==> src/rtl/bin2seg_seq.sv <==
// Sequential binary-to-BCD converter (shift-add-3, one bit per clock) driving
// DIGITS seven-segment patterns with leading-zero blanking and overflow dashes.
module bin2seg_seq #(
  parameter int WIDTH          = 14,
  parameter int DIGITS         = 5,
  parameter bit SEG_ACTIVE_LOW = 1'b1
) (
  input  logic                  clk,
  input  logic                  reset,
  input  logic                  start,
  input  logic [WIDTH-1:0]      in,
  input  logic                  blank_lz,
  output logic                  busy,
  output logic                  done,
  output logic                  overflow,
  output logic [4*DIGITS-1:0]   bcd,
  output logic [7*DIGITS-1:0]   seg
);

  localparam int CW = $clog2(WIDTH) + 1;
  localparam int BW = 4 * DIGITS;

  localparam logic [6:0] PAT_ZERO  = SEG_ACTIVE_LOW ? 7'h40 : 7'h3F;
  localparam logic [6:0] PAT_DASH  = SEG_ACTIVE_LOW ? 7'h3F : 7'h40;
  localparam logic [6:0] PAT_BLANK = SEG_ACTIVE_LOW ? 7'h7F : 7'h00;

  typedef enum logic [1:0] {IDLE, SHIFT, LOAD} state_t;

  state_t            state;
  logic [WIDTH-1:0]  shreg;
  logic [BW-1:0]     acc;
  logic [BW-1:0]     adj;
  logic              carry;
  logic              blz;
  logic [CW-1:0]     cnt;
  logic [7*DIGITS-1:0] seg_next;
  logic [3:0]        dig;
  logic [6:0]        pat;
  logic              lead;

  function automatic logic [6:0] seg_lut(input logic [3:0] d);
    case (d)
      4'd0:    seg_lut = 7'h3F;
      4'd1:    seg_lut = 7'h06;
      4'd2:    seg_lut = 7'h5B;
      4'd3:    seg_lut = 7'h4F;
      4'd4:    seg_lut = 7'h66;
      4'd5:    seg_lut = 7'h6D;
      4'd6:    seg_lut = 7'h7D;
      4'd7:    seg_lut = 7'h07;
      4'd8:    seg_lut = 7'h7F;
      4'd9:    seg_lut = 7'h6F;
      default: seg_lut = 7'h00;
    endcase
  endfunction

  always_comb begin
    adj = acc;
    for (int i = 0; i < DIGITS; i++) begin
      if (acc[4*i +: 4] >= 4'd5)
        adj[4*i +: 4] = acc[4*i +: 4] + 4'd3;
    end
  end

  // Walk from the top digit down; digits stay blank until the first nonzero one.
  always_comb begin
    seg_next = '0;
    dig      = '0;
    pat      = '0;
    lead     = blz;
    for (int i = DIGITS - 1; i >= 0; i--) begin
      dig = acc[4*i +: 4];
      if (dig != 4'd0)
        lead = 1'b0;
      if (lead && i > 0)
        pat = 7'h00;
      else
        pat = seg_lut(dig);
      seg_next[7*i +: 7] = SEG_ACTIVE_LOW ? ~pat : pat;
    end
  end

  always_ff @(posedge clk or posedge reset) begin
    if (reset) begin
      state    <= IDLE;
      shreg    <= '0;
      acc      <= '0;
      carry    <= 1'b0;
      blz      <= 1'b0;
      cnt      <= '0;
      busy     <= 1'b0;
      done     <= 1'b0;
      overflow <= 1'b0;
      bcd      <= '0;
      seg      <= {DIGITS{PAT_ZERO}};
    end else begin
      done <= 1'b0;
      case (state)
        IDLE: begin
          if (start) begin
            shreg <= in;
            blz   <= blank_lz;
            acc   <= '0;
            carry <= 1'b0;
            cnt   <= '0;
            busy  <= 1'b1;
            state <= SHIFT;
          end
        end
        SHIFT: begin
          acc   <= {adj[BW-2:0], shreg[WIDTH-1]};
          shreg <= shreg << 1;
          carry <= carry | adj[BW-1];
          cnt   <= cnt + 1'b1;
          if (cnt == CW'(WIDTH - 1))
            state <= LOAD;
        end
        LOAD: begin
          overflow <= carry;
          bcd      <= carry ? {DIGITS{4'h9}} : acc;
          seg      <= carry ? {DIGITS{PAT_DASH}} : seg_next;
          done     <= 1'b1;
          busy     <= 1'b0;
          state    <= IDLE;
        end
        default: state <= IDLE;
      endcase
    end
  end

  // Blank pattern only appears through seg_next; keep the constant for readers.
  logic unused_blank;
  assign unused_blank = ^PAT_BLANK;

endmodule
==> config.mk <==
export PLATFORM = asap7
export DESIGN_NAME = bin2seg_seq
export DESIGN_NICKNAME = d
export VERILOG_FILES = /design/src/rtl/bin2seg_seq.sv
export SDC_FILE = /design/constraint.sdc
export NUM_CORES = 1
export LEC_CHECK = 0
export ABC_AREA = 1
export BUFFER_PORTS_ARGS = -buffer_cell BUFx2_ASAP7_75t_R
export CAP_MARGIN = 5
export CELL_PAD_IN_SITES_DETAIL_PLACEMENT = 1
export CELL_PAD_IN_SITES_GLOBAL_PLACEMENT = 2
export CORE_MARGIN = 2
export CORE_UTILIZATION = 43
export CORNER = TC
export DETAILED_ROUTE_END_ITERATION = 8
export PLACE_DENSITY_LB_ADDON = 0.08
export SLEW_MARGIN = 20
export SYNTH_ARGS = -nofsm -noshare
export SYNTH_HDL_FRONTEND = slang
export SYNTH_SLANG_ARGS = --single-unit
==> constraint.sdc <==
# times in ps, capacitances in fF
create_clock -name clk -period 1391 [get_ports clk]
set_clock_uncertainty 10 [all_clocks]
set_input_delay 278.2 -clock clk [delete_from_list [all_inputs] [get_ports clk]]
set_output_delay 278.2 -clock clk [all_outputs]
set_load 1 [all_outputs]
==> asap7_excerpts/config.mk <==
# Excerpt of asap7/config.mk
# A value set with ?= is a default, which the design's own settings replace.
export DONT_USE_CELLS          = *x1p*_ASAP7* *xp*_ASAP7*
export DONT_USE_CELLS          += SDF* ICG*
export IO_PLACER_H             ?= M4
export IO_PLACER_V             ?= M5
export MIN_ROUTING_LAYER       ?= M2
export MIN_CLK_ROUTING_LAYER   ?= M4
export MAX_ROUTING_LAYER       ?= M7
==> asap7_excerpts/tech.lef <==
# Excerpt of asap7/lef/asap7_tech_1x_201209.lef
LAYER M2
  TYPE ROUTING ;
  DIRECTION HORIZONTAL ;
  WIDTH 0.018 ;
  PITCH 0.045 0.036 ;
END M2
LAYER M3
  TYPE ROUTING ;
  DIRECTION VERTICAL ;
  PITCH 0.036 ;
  WIDTH 0.018 ;
END M3
LAYER M4
  TYPE ROUTING ;
  DIRECTION HORIZONTAL ;
  PITCH 0.048 ;
  WIDTH 0.024 ;
END M4
LAYER M5
  TYPE ROUTING ;
  DIRECTION VERTICAL ;
  PITCH 0.048 ;
  WIDTH 0.024 ;
END M5
LAYER M6
  TYPE ROUTING ;
  DIRECTION HORIZONTAL ;
  PITCH 0.064 ;
  WIDTH 0.032 ;
END M6
LAYER M7
  TYPE ROUTING ;
  DIRECTION VERTICAL ;
  PITCH 0.064 ;
  WIDTH 0.032 ;
  TYPE ROUTING ;
  DIRECTION VERTICAL ;
END M7
# Excerpt of asap7/lef/asap7sc7p5t_28_R_1x_220121a.lef
SITE asap7sc7p5t
  CLASS CORE ;
  SIZE 0.054 BY 0.270 ;
END asap7sc7p5t
==> asap7_excerpts/setRC.tcl <==
# Excerpt of asap7/setRC.tcl
# kohm/um and fF/um, for estimates until the routed wires are extracted.
set_layer_rc -layer M2 -resistance 4.62311E-02 -capacitance 1.84542E-01
set_layer_rc -layer M3 -resistance 3.63251E-02 -capacitance 1.53955E-01
set_layer_rc -layer M4 -resistance 2.03083E-02 -capacitance 1.89434E-01
set_layer_rc -layer M5 -resistance 1.93005E-02 -capacitance 1.71593E-01
set_layer_rc -layer M6 -resistance 1.18619E-02 -capacitance 1.76146E-01
set_layer_rc -layer M7 -resistance 1.25311E-02 -capacitance 1.47030E-01
set_wire_rc -signal -resistance 3.23151E-02 -capacitance 1.73323E-01
set_wire_rc -clock -resistance 5.13971E-02 -capacitance 1.44549E-01
==> asap7_excerpts/cells.lib <==
/* An excerpt, not the whole library; the values are those that the flow read. Cells: for some kinds
   of gate, the type with the most total area after synthesis of the first run. It also covers part
   of the worst setup path after layout of the first run. Delay tables are given for some arcs of
   that path. All files have the units and conditions of the first. Everything else is left out. */
/* asap7/lib/NLDM/asap7sc7p5t_AO_RVT_TT_nldm_211120.lib.gz */
library (asap7sc7p5t_AO_RVT_TT_nldm_211120) {
  delay_model : table_lookup;
  capacitive_load_unit (1,ff);
  leakage_power_unit : "1pW";
  time_unit : "1ps";
  voltage_unit : "1V";
  input_threshold_pct_fall : 50;
  input_threshold_pct_rise : 50;
  nom_temperature : 25;
  nom_voltage : 0.7;
  output_threshold_pct_fall : 50;
  output_threshold_pct_rise : 50;
  slew_lower_threshold_pct_fall : 10;
  slew_lower_threshold_pct_rise : 10;
  slew_upper_threshold_pct_fall : 90;
  slew_upper_threshold_pct_rise : 90;
  operating_conditions (PVT_0P7V_25C) {
    process : 1;
    temperature : 25;
    voltage : 0.7;
  }
  cell (AO21x1_ASAP7_75t_R) {
    area : 0.08748;
    leakage_power () {
      value : 121.333;
    }
    pin (Y) {
      direction : output;
      function : "(A1 * A2) + (B)";
    }
    pin (A1) {
      direction : input;
      capacitance : 0.556025;
    }
    pin (A2) {
      direction : input;
      capacitance : 0.57002;
    }
    pin (B) {
      direction : input;
      capacitance : 0.570737;
    }
  }
}
/* asap7/lib/NLDM/asap7sc7p5t_INVBUF_RVT_TT_nldm_220122.lib.gz */
library (asap7sc7p5t_INVBUF_RVT_TT_nldm_211120) {
  lu_table_template (delay_template_7x7_x1) {
    variable_1 : input_net_transition;
    variable_2 : total_output_net_capacitance;
  }
  cell (BUFx2_ASAP7_75t_R) {
    area : 0.0729;
    pin (Y) {
      direction : output;
      function : "A";
      timing () {
        related_pin : "A";
        timing_sense : positive_unate;
        timing_type : combinational;
        cell_rise (delay_template_7x7_x1) {
          index_1 ("5, 10, 20, 40, 80, 160, 320");
          index_2 ("1.44, 2.88, 5.76, 11.52, 23.04, 46.08, 92.16");
          values ( \
            "17.1391, 20.4947, 26.5415, 38.1179, 60.9729, 106.576, 197.685", \
            "18.9382, 22.2233, 28.3809, 39.8884, 62.7182, 108.327, 199.436", \
            "22.2077, 25.515, 31.5351, 43.0399, 65.9169, 111.526, 202.637", \
            "27.6291, 31.04, 37.1229, 48.6769, 71.4952, 117.088, 208.215", \
            "34.9755, 38.488, 44.615, 56.2311, 79.1033, 124.755, 215.846", \
            "44.65, 48.4698, 54.6971, 66.3408, 89.2373, 135.164, 226.117", \
            "56.8816, 61.3067, 67.9985, 79.7046, 102.412, 148.057, 239.265" \
          );
        }
      }
    }
    pin (A) {
      direction : input;
      capacitance : 0.534279;
    }
  }
  cell (INVx1_ASAP7_75t_R) {
    area : 0.04374;
    leakage_power () {
      value : 51.1588;
    }
    pin (Y) {
      direction : output;
      function : "!A";
      timing () {
        related_pin : "A";
        timing_sense : negative_unate;
        timing_type : combinational;
        cell_rise (delay_template_7x7_x1) {
          index_1 ("5, 10, 20, 40, 80, 160, 320");
          index_2 ("0.72, 1.44, 2.88, 5.76, 11.52, 23.04, 46.08");
          values ( \
            "6.90715, 9.84125, 15.5755, 26.9756, 49.6911, 95.0852, 185.841", \
            "8.69936, 11.6159, 17.3129, 28.738, 51.4415, 96.774, 187.526", \
            "11.5932, 15.2686, 21.1646, 32.4575, 55.0418, 100.506, 191.151", \
            "15.6899, 20.6986, 28.2361, 39.9619, 62.513, 107.798, 198.791", \
            "21.0838, 28.1233, 38.7407, 54.3196, 77.9532, 123.03, 213.516", \
            "28.5652, 38.3047, 53.061, 74.7708, 106.1, 154.007, 243.749", \
            "38.8422, 52.0426, 72.259, 102.852, 146.785, 210.057, 305.864" \
          );
        }
      }
    }
    pin (A) {
      direction : input;
      capacitance : 0.619928;
    }
  }
}
/* asap7/lib/NLDM/asap7sc7p5t_SEQ_RVT_TT_nldm_220123.lib */
library (asap7sc7p5t_SEQ_RVT_TT_nldm_220123) {
  lu_table_template (delay_template_7x7) {
    variable_1 : input_net_transition;
    variable_2 : total_output_net_capacitance;
  }
  cell (DFFASRHQNx1_ASAP7_75t_R) {
    area : 0.37908;
    leakage_power () {
      value : 288.555;
    }
    pin (QN) {
      direction : output;
      function : "IQN";
      timing () {
        related_pin : "CLK";
        timing_sense : non_unate;
        timing_type : rising_edge;
        cell_fall (delay_template_7x7) {
          index_1 ("5, 10, 20, 40, 80, 160, 320");
          index_2 ("0.72, 1.44, 2.88, 5.76, 11.52, 23.04, 46.08");
          values ( \
            "52.3163, 58.133, 67.2161, 80.6453, 102.26, 141.037, 216.121", \
            "54.0278, 59.8579, 68.9454, 82.3745, 103.994, 142.767, 217.848", \
            "57.3852, 63.2169, 72.3062, 85.7377, 107.359, 146.133, 221.215", \
            "63.0432, 68.8819, 77.9739, 91.4094, 113.046, 151.79, 226.828", \
            "71.2421, 77.1001, 86.1947, 99.6339, 121.274, 160.028, 235.072", \
            "82.509, 88.3227, 97.4044, 110.844, 132.466, 171.227, 246.26", \
            "97.6352, 103.419, 112.47, 125.896, 147.549, 186.348, 261.403" \
          );
        }
      }
    }
    pin (CLK) {
      direction : input;
      capacitance : 0.462899;
    }
    pin (D) {
      direction : input;
      capacitance : 0.561679;
    }
    pin (RESETN) {
      direction : input;
      capacitance : 0.73979;
    }
    pin (SETN) {
      direction : input;
      capacitance : 1.07945;
    }
    ff (IQN,IQNN) {
      clear : "!SETN";
      clocked_on : "CLK";
      next_state : "!D";
      preset : "!RESETN";
    }
  }
}
Word-level counts from Yosys, hierarchy flattened
Memories as Yosys holds them, arrays and structs flattened. Index checks and enable logic that the tools add are counted.

$add $sub $neg: 6. Reduce and logical (&&, ||, !) cells: 11. Bitwise logic cells: 6. Equality and inequality tests: 5. Multiplexer cells: 29. Order comparisons: 5.

Operators by type and width (number): $mux 20 (2); $pmux 20 s2 (1); $mux 35 (1); $not 7->7 (5); $mux 7 (4); $pmux 14 s2 (1); $add 4x2->4 const B (5); $ge 4x3->1 const B (5); $mux 4 (5); $reduce_bool 4->1 (4); $mux 14 (1); $pmux 5 s2 (1); $reduce_and 2->1 (4); $mux 1 (7); $add 5x1->5 const B (1); $eq 5x4->1 const B (1); $mux 5 (1); $mux 2 (2); $ne 2x2->1 const B (2); $pmux 1 s2 (2); $pmux 2 s2 (1); $reduce_bool 2->1 (2); $eq 2x1->1 const B (1); $eq 2x2->1 const B (1); other kinds (2) (2).

Input port bits: 18. Bits in read-only memories: 560. Register bits: 101. Output and inout port bits: 58. Memories kept: 5.

Memories: (name not given) (words 16, bits a word 7, read ports 1, clocked after memory_dff 0, wr ports 0, RTL line 42) `case (d)`; (name not given) (words 16, bits a word 7, read ports 1, clocked after memory_dff 0, wr ports 0, RTL line 42); (name not given) (words 16, bits a word 7, read ports 1, clocked after memory_dff 0, wr ports 0, RTL line 42); (name not given) (words 16, bits a word 7, read ports 1, clocked after memory_dff 0, wr ports 0, RTL line 42); (name not given) (words 16, bits a word 7, read ports 1, clocked after memory_dff 0, wr ports 0, RTL line 42).

Longest topological paths before layout
Gate-level depths: netlist of the first run.

Depth after elaboration: 8. Depth in mapped cells: 8. Mapped depth without buffers: 7.

Worst setup path after synthesis of the first run
Ideal clock, no wire load.

Kind: input -> register. Start: input start. End: register acc[2]. Stages on the path: 6. Data arrival time: 395.2 ps. Path slack: 958.0 ps. Cells stage by stage: INVx1 > AO21x1 > BUFx3 > INVx2 > BUFx3 > OAI22x1.

Cells in the longest elaborated chain, start to end: 2.

RTL lines: start, declared (RTL line 10) `input logic start,`; $ne 2x2->1 (no line); $reduce_and 2->1 (no line); end signal, assigned (RTL line 111) `acc <= {adj[BW-2:0], shreg[WIDTH-1]};`; end, declared (RTL line 31) `logic [BW-1:0] acc;`.

Every way passes these cells. A chain may end at the register's enable or synchronous reset.

Worst setup path in the final report of the first run
Start: register bcd[11]. End: output bcd[11].

RTL lines: start, declared (RTL line 16) `output logic [4*DIGITS-1:0] bcd,`; start signal, assigned (RTL line 120) `bcd <= carry ? {DIGITS{4'h9}} : acc;`.

No word-level cell between the ends.

Cells and area after synthesis of the first run, for the excerpt's cell types
Cells by type: DFFASRHQNx1 (number 101, area of all instances 38.287 sq um); AO21x1 (number 53, area of all instances 4.636 sq um); INVx1 (number 104, area of all instances 4.549 sq um); BUFx2 (number 17, area of all instances 1.239 sq um); types not in the excerpt (31) (number 297, area of all instances 32.382 sq um); total (number 572, area of all instances 81.094 sq um).

Slew, load and delay along the final worst setup path of the first run
With extracted wires. A load is pins plus wire; the timer also models wire resistance, so a delay can differ from the table's value at that load.

Kind: register -> output. Clock arrival at the launching flip-flop: 67.3 ps.

Arc by arc: DFFASRHQNx1 (pins CLK -> QN, edges rise -> fall, input wire delay 0.0 ps, slew at the input 30.5 ps, fanout 2, load capacitance 2.04 fF, arc delay 69.9 ps); INVx1 (pins A -> Y, edges fall -> rise, input wire delay 0.2 ps, slew at the input 32.8 ps, fanout 1, load capacitance 0.64 fF, arc delay 13.7 ps); BUFx2 (pins A -> Y, edges rise -> rise, input wire delay 0.1 ps, slew at the input 14.8 ps, fanout 1, load capacitance 1.26 fF, arc delay 20.0 ps).

Data arrival time: 171.4 ps. Data required time: 1102.8 ps. Path slack: 931.4 ps.

==> impl_metrics.py, run 1 <==
metrics = {
    "power_and_ir_drop": {
        "peakVddDrop_uv": 969.0,
        "p_leak_nw": 61.56,
        "p_total_mw": 0.4148,
        "power.density_nw_per_um2": 4447,
    },
    "floorplanning": {
        "start_util": 0.4397,
        "rows": 50,
        "die_h_microns": 17.73,
        "core-area_sq_um": 184.4,
        "die_x_microns": 17.73,
        "dieArea_sq_um": 314.4,
        "io_pins": 76,
    },
    "grt": {
        "grt_max_degree": 102,
        "gr-total-overflow": 0,
        "grtUsageTotal": 0.06521,
        "grt_pass1_wl_microns": 2716,
        "grt_pass1_vias": 5138,
    },
    "cts": {
        "cts_max_level": 3,
        "path_clk_slew_ps": 31,
        "cts_tree": "built",
        "postCtsHoldBufs": 0,
        "clock_sinks": 101,
        "clk_path_buf_depth": 2,
        "postCtsSetupBuffers": 0,
        "post_cts_resize_count": 0,
        "clock_latency_ps": 68,
        "cts-buffers-inserted": 9,
        "cts-root-buf": "BUFx4",
    },
    "detailed_routing": {
        "routed_via_density": 6.538,
        "first_pass_iters": 4,
        "drc": 0,
        "ant_nets": 0,
        "finalWirelength_microns": 1686,
        "drt_iter0_markers": 132,
        "routedWlPerCell_microns": 2.019,
        "vias": 5459,
    },
    "timing": {
        "max_freq_mhz": 2176,
        "grt_setup_unrepaired": "false",
        "hold-worst-slack_ps": 46.70,
        "fin_setup_tns_ps": 0,
        "slew_viol_final": 19,
        "fin_crit_sh": 0.3304,
        "final_hold_viol_count": 0,
        "slew-limit-headroom": -0.05164,
        "fin_ws_ps": 931.4,
        "setup_viol": 0,
        "fin_crit_ps": 459.6,
        "worst_pin_slew_ps": 336.5,
    },
    "logic_synthesis": {
        "avgSynthCellArea_sq_um": 0.1418,
        "synth_cells": 572,
        "ys_seq_elements": 101,
        "synth_top_flop_cell": "DFFASRHQNx1",
        "syn_area_sq_um": 81.09,
        "yosys_warnings": 1,
        "async_reset_ff_frac": 1.000,
        "ys_types": 35,
        "ys_seq_area_frac": 0.4721,
    },
    "worst_hold_path": {
        "hold_class": "register to register",
    },
    "finish": {
        "drive_gt1_frac": 0.2340,
        "post-route-util": 0.5057,
        "antenna_cells": 0,
        "layout.cells.non_filler": 835,
        "multiInputGateArea_sq_um": 35.02,
        "regArea_sq_um": 38.29,
        "stdcell_area_sq_um": 93.27,
        "layout_commonest_cell": "INVx1",
        "final_cell_mix": "103 x INVx1, 101 x DFFASRHQNx1, 101 x TIEHIx1",
        "n_fill_cell": 1277,
        "syn2layout_area_growth_pct": 15.01,
        "fin_nets": 748,
    },
    "placement": {
        "place_area_sq_um": 91.53,
        "dp_hpwl_microns": 1203,
        "io_buffers": 75,
        "dpl_worst_slack_ps": 931.6,
        "dpl.cell_count": 819,
        "gp_congestion": 0.5244,
    },
    "run_status": {
        "violations": "slew limit",
        "status": "finished, violations left",
    },
    "critical_path": {
        "critPathLaunchType": "register",
        "cp_data_required_time_ps": 1103,
        "crit_fanout": 2,
        "crit_type": "register to output pin",
        "endpoint_kind": "output pin",
        "arrival_ps": 171,
    },
    "job": {
        "cap_viol_max_count": 0,
    },
}
## logic make-up after synthesis
| group | share of synthesized area |
|---|---|
| AO/OA/AOI/OAI | 0.2542 |
| XOR/XNOR | 0.01384 |
| buffers and inverters | 0.09547 |
| flip-flops | 0.4721 |
| other | 0.0005394 |
| AND/OR/NAND/NOR | 0.1638 |
## layout make-up
cell class	count	share of cell area
sequential	101	0.4105
multi-input combinational	327	0.3755
timing repair buffer	78	0.06206
inverter	112	0.05471
tie	101	0.04737
tap	100	0.03126
clock buffer	12	0.01469
clock inverter	4	0.003908
## worst max-delay path, cell delays in order (launching register included)
cell         delay, ps
DFFASRHQNx1         70
INVx1               14
BUFx2               20
## worst paths after layout
path                           from       to  slack (ps)  cells past startpoint
max                         bcd[11]  bcd[11]         931                      2
min                         seg[27]  seg[27]          47                      1
max reg2reg                state[0]  seg[14]         934                      6
min reg2reg                 seg[27]  seg[27]          47                      1
max in group asynchronous     reset  seg[13]         967                      3
min in group asynchronous     reset   seg[5]         213                      3
## metal layers
layer | wire length (microns) | vias to the layer above | GRT usage
M7 | 0 | - | 0
M6 | 0 | 0 | 0
M5 | 32 | 0 | 0.01365
M4 | 125 | 52 | 0.02432
M3 | 825 | 240 | 0.1264
M2 | 703 | 3099 | 0.1536
M1 | - | 2068 | -
## cells in the mapped netlist, types with 2 or more instances
master	number	share of area
AO21x1	53	0.057
OA21x2	16	0.020
NOR2x2	3	0.0054
AOI21x1	37	0.053
BUFx6f	3	0.0054
AND2x2	25	0.027
INVx1	104	0.056
INVx3	2	0.0018
AND3x1	10	0.011
DFFASRHQNx1	101	0.47
NAND2x1	36	0.039
OAI22x1	12	0.022
AOI211x1	6	0.013
NOR2x1	47	0.051
INVx2	5	0.0036
BUFx3	10	0.011
AO22x2	11	0.020
OR3x1	10	0.011
AOI22x1	19	0.034
XOR2x2	7	0.014
OAI21x1	11	0.016
AO32x1	10	0.014
AO22x1	2	0.0032
BUFx2	17	0.015
NAND2x2	5	0.0090
## registers in the layout, indices dropped and copies added (netlist names), 2 cells and up
| register | count |
|---|---|
| acc | 20 |
| seg | 35 |
| state | 2 |
| cnt | 5 |
| shreg | 14 |
| bcd | 20 |
## report_power, final
| part | switching, mW | total, mW | internal (mW) |
|---|---|---|---|
| Clock | 0.0297 | 0.0490 | 0.0193 |
| Combinational | 0.118 | 0.214 | 0.0962 |
| Sequential | 0.0346 | 0.151 | 0.117 |
No activity file was read; power rests on OpenSTA's default activity.
==> run 2: changes to the inputs <==
Settings changed: CORE_UTILIZATION 43 to 40.
Clock period 1391 ps to 470 ps, I/O delays scaled along.
==> run 2 against run 1 <==
The run now ends clean. Global-route usage rose by 0.12 points. Worst hold slack worse by 13 ps. Flip-flop and latch count unchanged. Final cell count up 1.1%. Power rose to 3.0 times the previous value. Sequential power rose to 3.0 times the previous value. Highest routed layer unchanged. Utilization is 3.1 points lower. Combinational power rose to 3.0 times the previous value. Non-clock buffer count up 5.
==> impl_metrics.py, run 2 (synthesis results as in run 1) <==
metrics = {
    "grt": {
        "grt_max_degree": 47,
        "grt_pass1_vias": 5392,
        "m4_usage": 0.02165,
        "m2_usage": 0.1457,
        "grt_pass1_wl_microns": 2836,
        "grt_most_used_layer": "M2",
        "grt_use_m3": 0.1400,
        "gr-total-overflow": 0,
        "grtUsageTotal": 0.06639,
    },
    "detailed_routing": {
        "routed_via_density": 6.519,
        "routedWlPerCell_microns": 2.122,
        "vias": 5502,
        "first_pass_iters": 4,
        "drt_iter0_markers": 116,
        "drc": 0,
        "finalWirelength_microns": 1791,
        "ant_nets": 0,
    },
    "power_and_ir_drop": {
        "power.density_nw_per_um2": 13340,
        "peakVddDrop_uv": 2577,
        "p_leak_nw": 63.04,
        "p_total_mw": 1.256,
    },
    "floorplanning": {
        "die_x_microns": 18.24,
        "core-area_sq_um": 198.6,
        "dieArea_sq_um": 332.6,
        "rows": 52,
        "start_util": 0.4083,
        "io_pins": 76,
        "die_h_microns": 18.24,
    },
    "placement": {
        "io_buffers": 75,
        "gp_congestion": 0.5641,
        "dp_hpwl_microns": 1320,
        "dpl_worst_slack_ps": 141.9,
    },
    "critical_path": {
        "arrival_ps": 370,
        "crit_type": "register to register",
        "cp_data_required_time_ps": 508,
        "crit_path_top_delay_cell": "DFFASRHQNx1",
        "crit_fanout": 19,
        "endpoint_kind": "register",
        "path_cells": "INVx3 > NOR2x2 > INVx2 > BUFx3 > AOI211x1 > AOI21x1",
        "critPathLaunchType": "register",
        "max_stage_delay_ps": 96,
    },
    "cts": {
        "post_cts_resize_count": 0,
        "clock_sinks": 101,
        "clock_latency_ps": 67,
        "cts-buffers-inserted": 9,
        "cts_tree": "built",
        "cts-root-buf": "BUFx4",
        "postCtsHoldBufs": 0,
        "postCtsSetupBuffers": 0,
        "path_clk_slew_ps": 30,
        "cts_max_level": 3,
        "clk_path_buf_depth": 2,
    },
    "finish": {
        "drive_gt1_frac": 0.2392,
        "n_fill_cell": 1315,
        "reg_top3": "seg: 35 flops, acc: 20 flops, bcd: 20 flops",
        "top_register": "seg",
        "layout_commonest_cell": "INVx1",
        "regArea_sq_um": 38.29,
        "syn2layout_area_growth_pct": 16.18,
        "fin_nets": 753,
        "antenna_cells": 0,
        "largest_register_ffs": 35,
        "final_cell_mix": "103 x INVx1, 101 x DFFASRHQNx1, 101 x TIEHIx1",
        "multiInputGateArea_sq_um": 35.02,
    },
    "timing": {
        "grt_setup_unrepaired": "false",
        "max_freq_mhz": 3013,
        "final_hold_viol_count": 0,
        "fin_setup_tns_ps": 0,
        "fin_crit_ps": 331.9,
        "worst_pin_slew_ps": 178.5,
        "fin_crit_sh": 0.7062,
        "setup_viol": 0,
        "fin_ws_ps": 138.1,
        "slew-limit-headroom": 0.4422,
        "slew_viol_final": 0,
    },
    "run_status": {
        "status": "finished clean",
    },
    "job": {
        "cap_viol_max_count": 0,
    },
    "worst_hold_path": {
        "hold_class": "input port to async pin",
    },
}
run 2: cell types whose count changed in the layout (fill, tap and decap cells not counted):
cell and delta:
BUFx3 +5, BUFx10 +2, BUFx8 +2, INVx4 -2, BUFx2 -1, INVx6 -1
run 2: routing by layer:
| layer | routed length [microns] | part of all wire |
|---|---|---|
| M7 | 0 | 0 |
| M6 | 0 | 0 |
| M5 | 45 | 0.025 |
| M4 | 121 | 0.068 |
| M3 | 916 | 0.51 |
| M2 | 707 | 0.39 |
run 2: critical path: cells and delay by family, from the launching register on:
family | cells | cell delay [ps]
buf+inv | 3 | 128
flops | 1 | 96
compound gates | 2 | 37
simple gates | 1 | 29
run 2: path summary, 6_finish.rpt:
path,startpoint,to,slack [ps],cells past startpoint
min,reset,seg[1],33,2
min in group clk,blank_lz,blz,34,2
max in group asynchronous,reset,seg[13],300,3
min reg2reg,seg[1],seg[1],48,1
max,state[0],seg[11],138,6
max reg2reg,state[0],seg[11],138,6
run 2: metrics by stage:
step	instance area, sq um	std cells	hold slack [ps]	utilization
floorplan	85.48	672	45.88	-
global placement	92.09	828	48.01	0.4636
detailed placement	92.09	828	48.69	0.4636
CTS	94.22	844	30.41	0.4743
global route	94.22	844	27.94	0.4743
finish	94.22	844	33.30	0.4743
run 2: power breakdown:
part / total (mW) / switching [mW] / internal (mW)
Sequential: 0.447 / 0.102 / 0.345
Combinational: 0.641 / 0.356 / 0.285
Clock: 0.169 / 0.0854 / 0.0834
run 2: area by class of cell:
cell class / instances / share of cell area
Tie cell: 101 / 0.04689
Inverter: 112 / 0.05416
Timing Repair Buffer: 83 / 0.06608
Clock inverter: 1 / 0.0007738
Clock buffer: 15 / 0.02182
Sequential cell: 101 / 0.4064
Tap cell: 104 / 0.03219
Multi-Input combinational cell: 327 / 0.3717
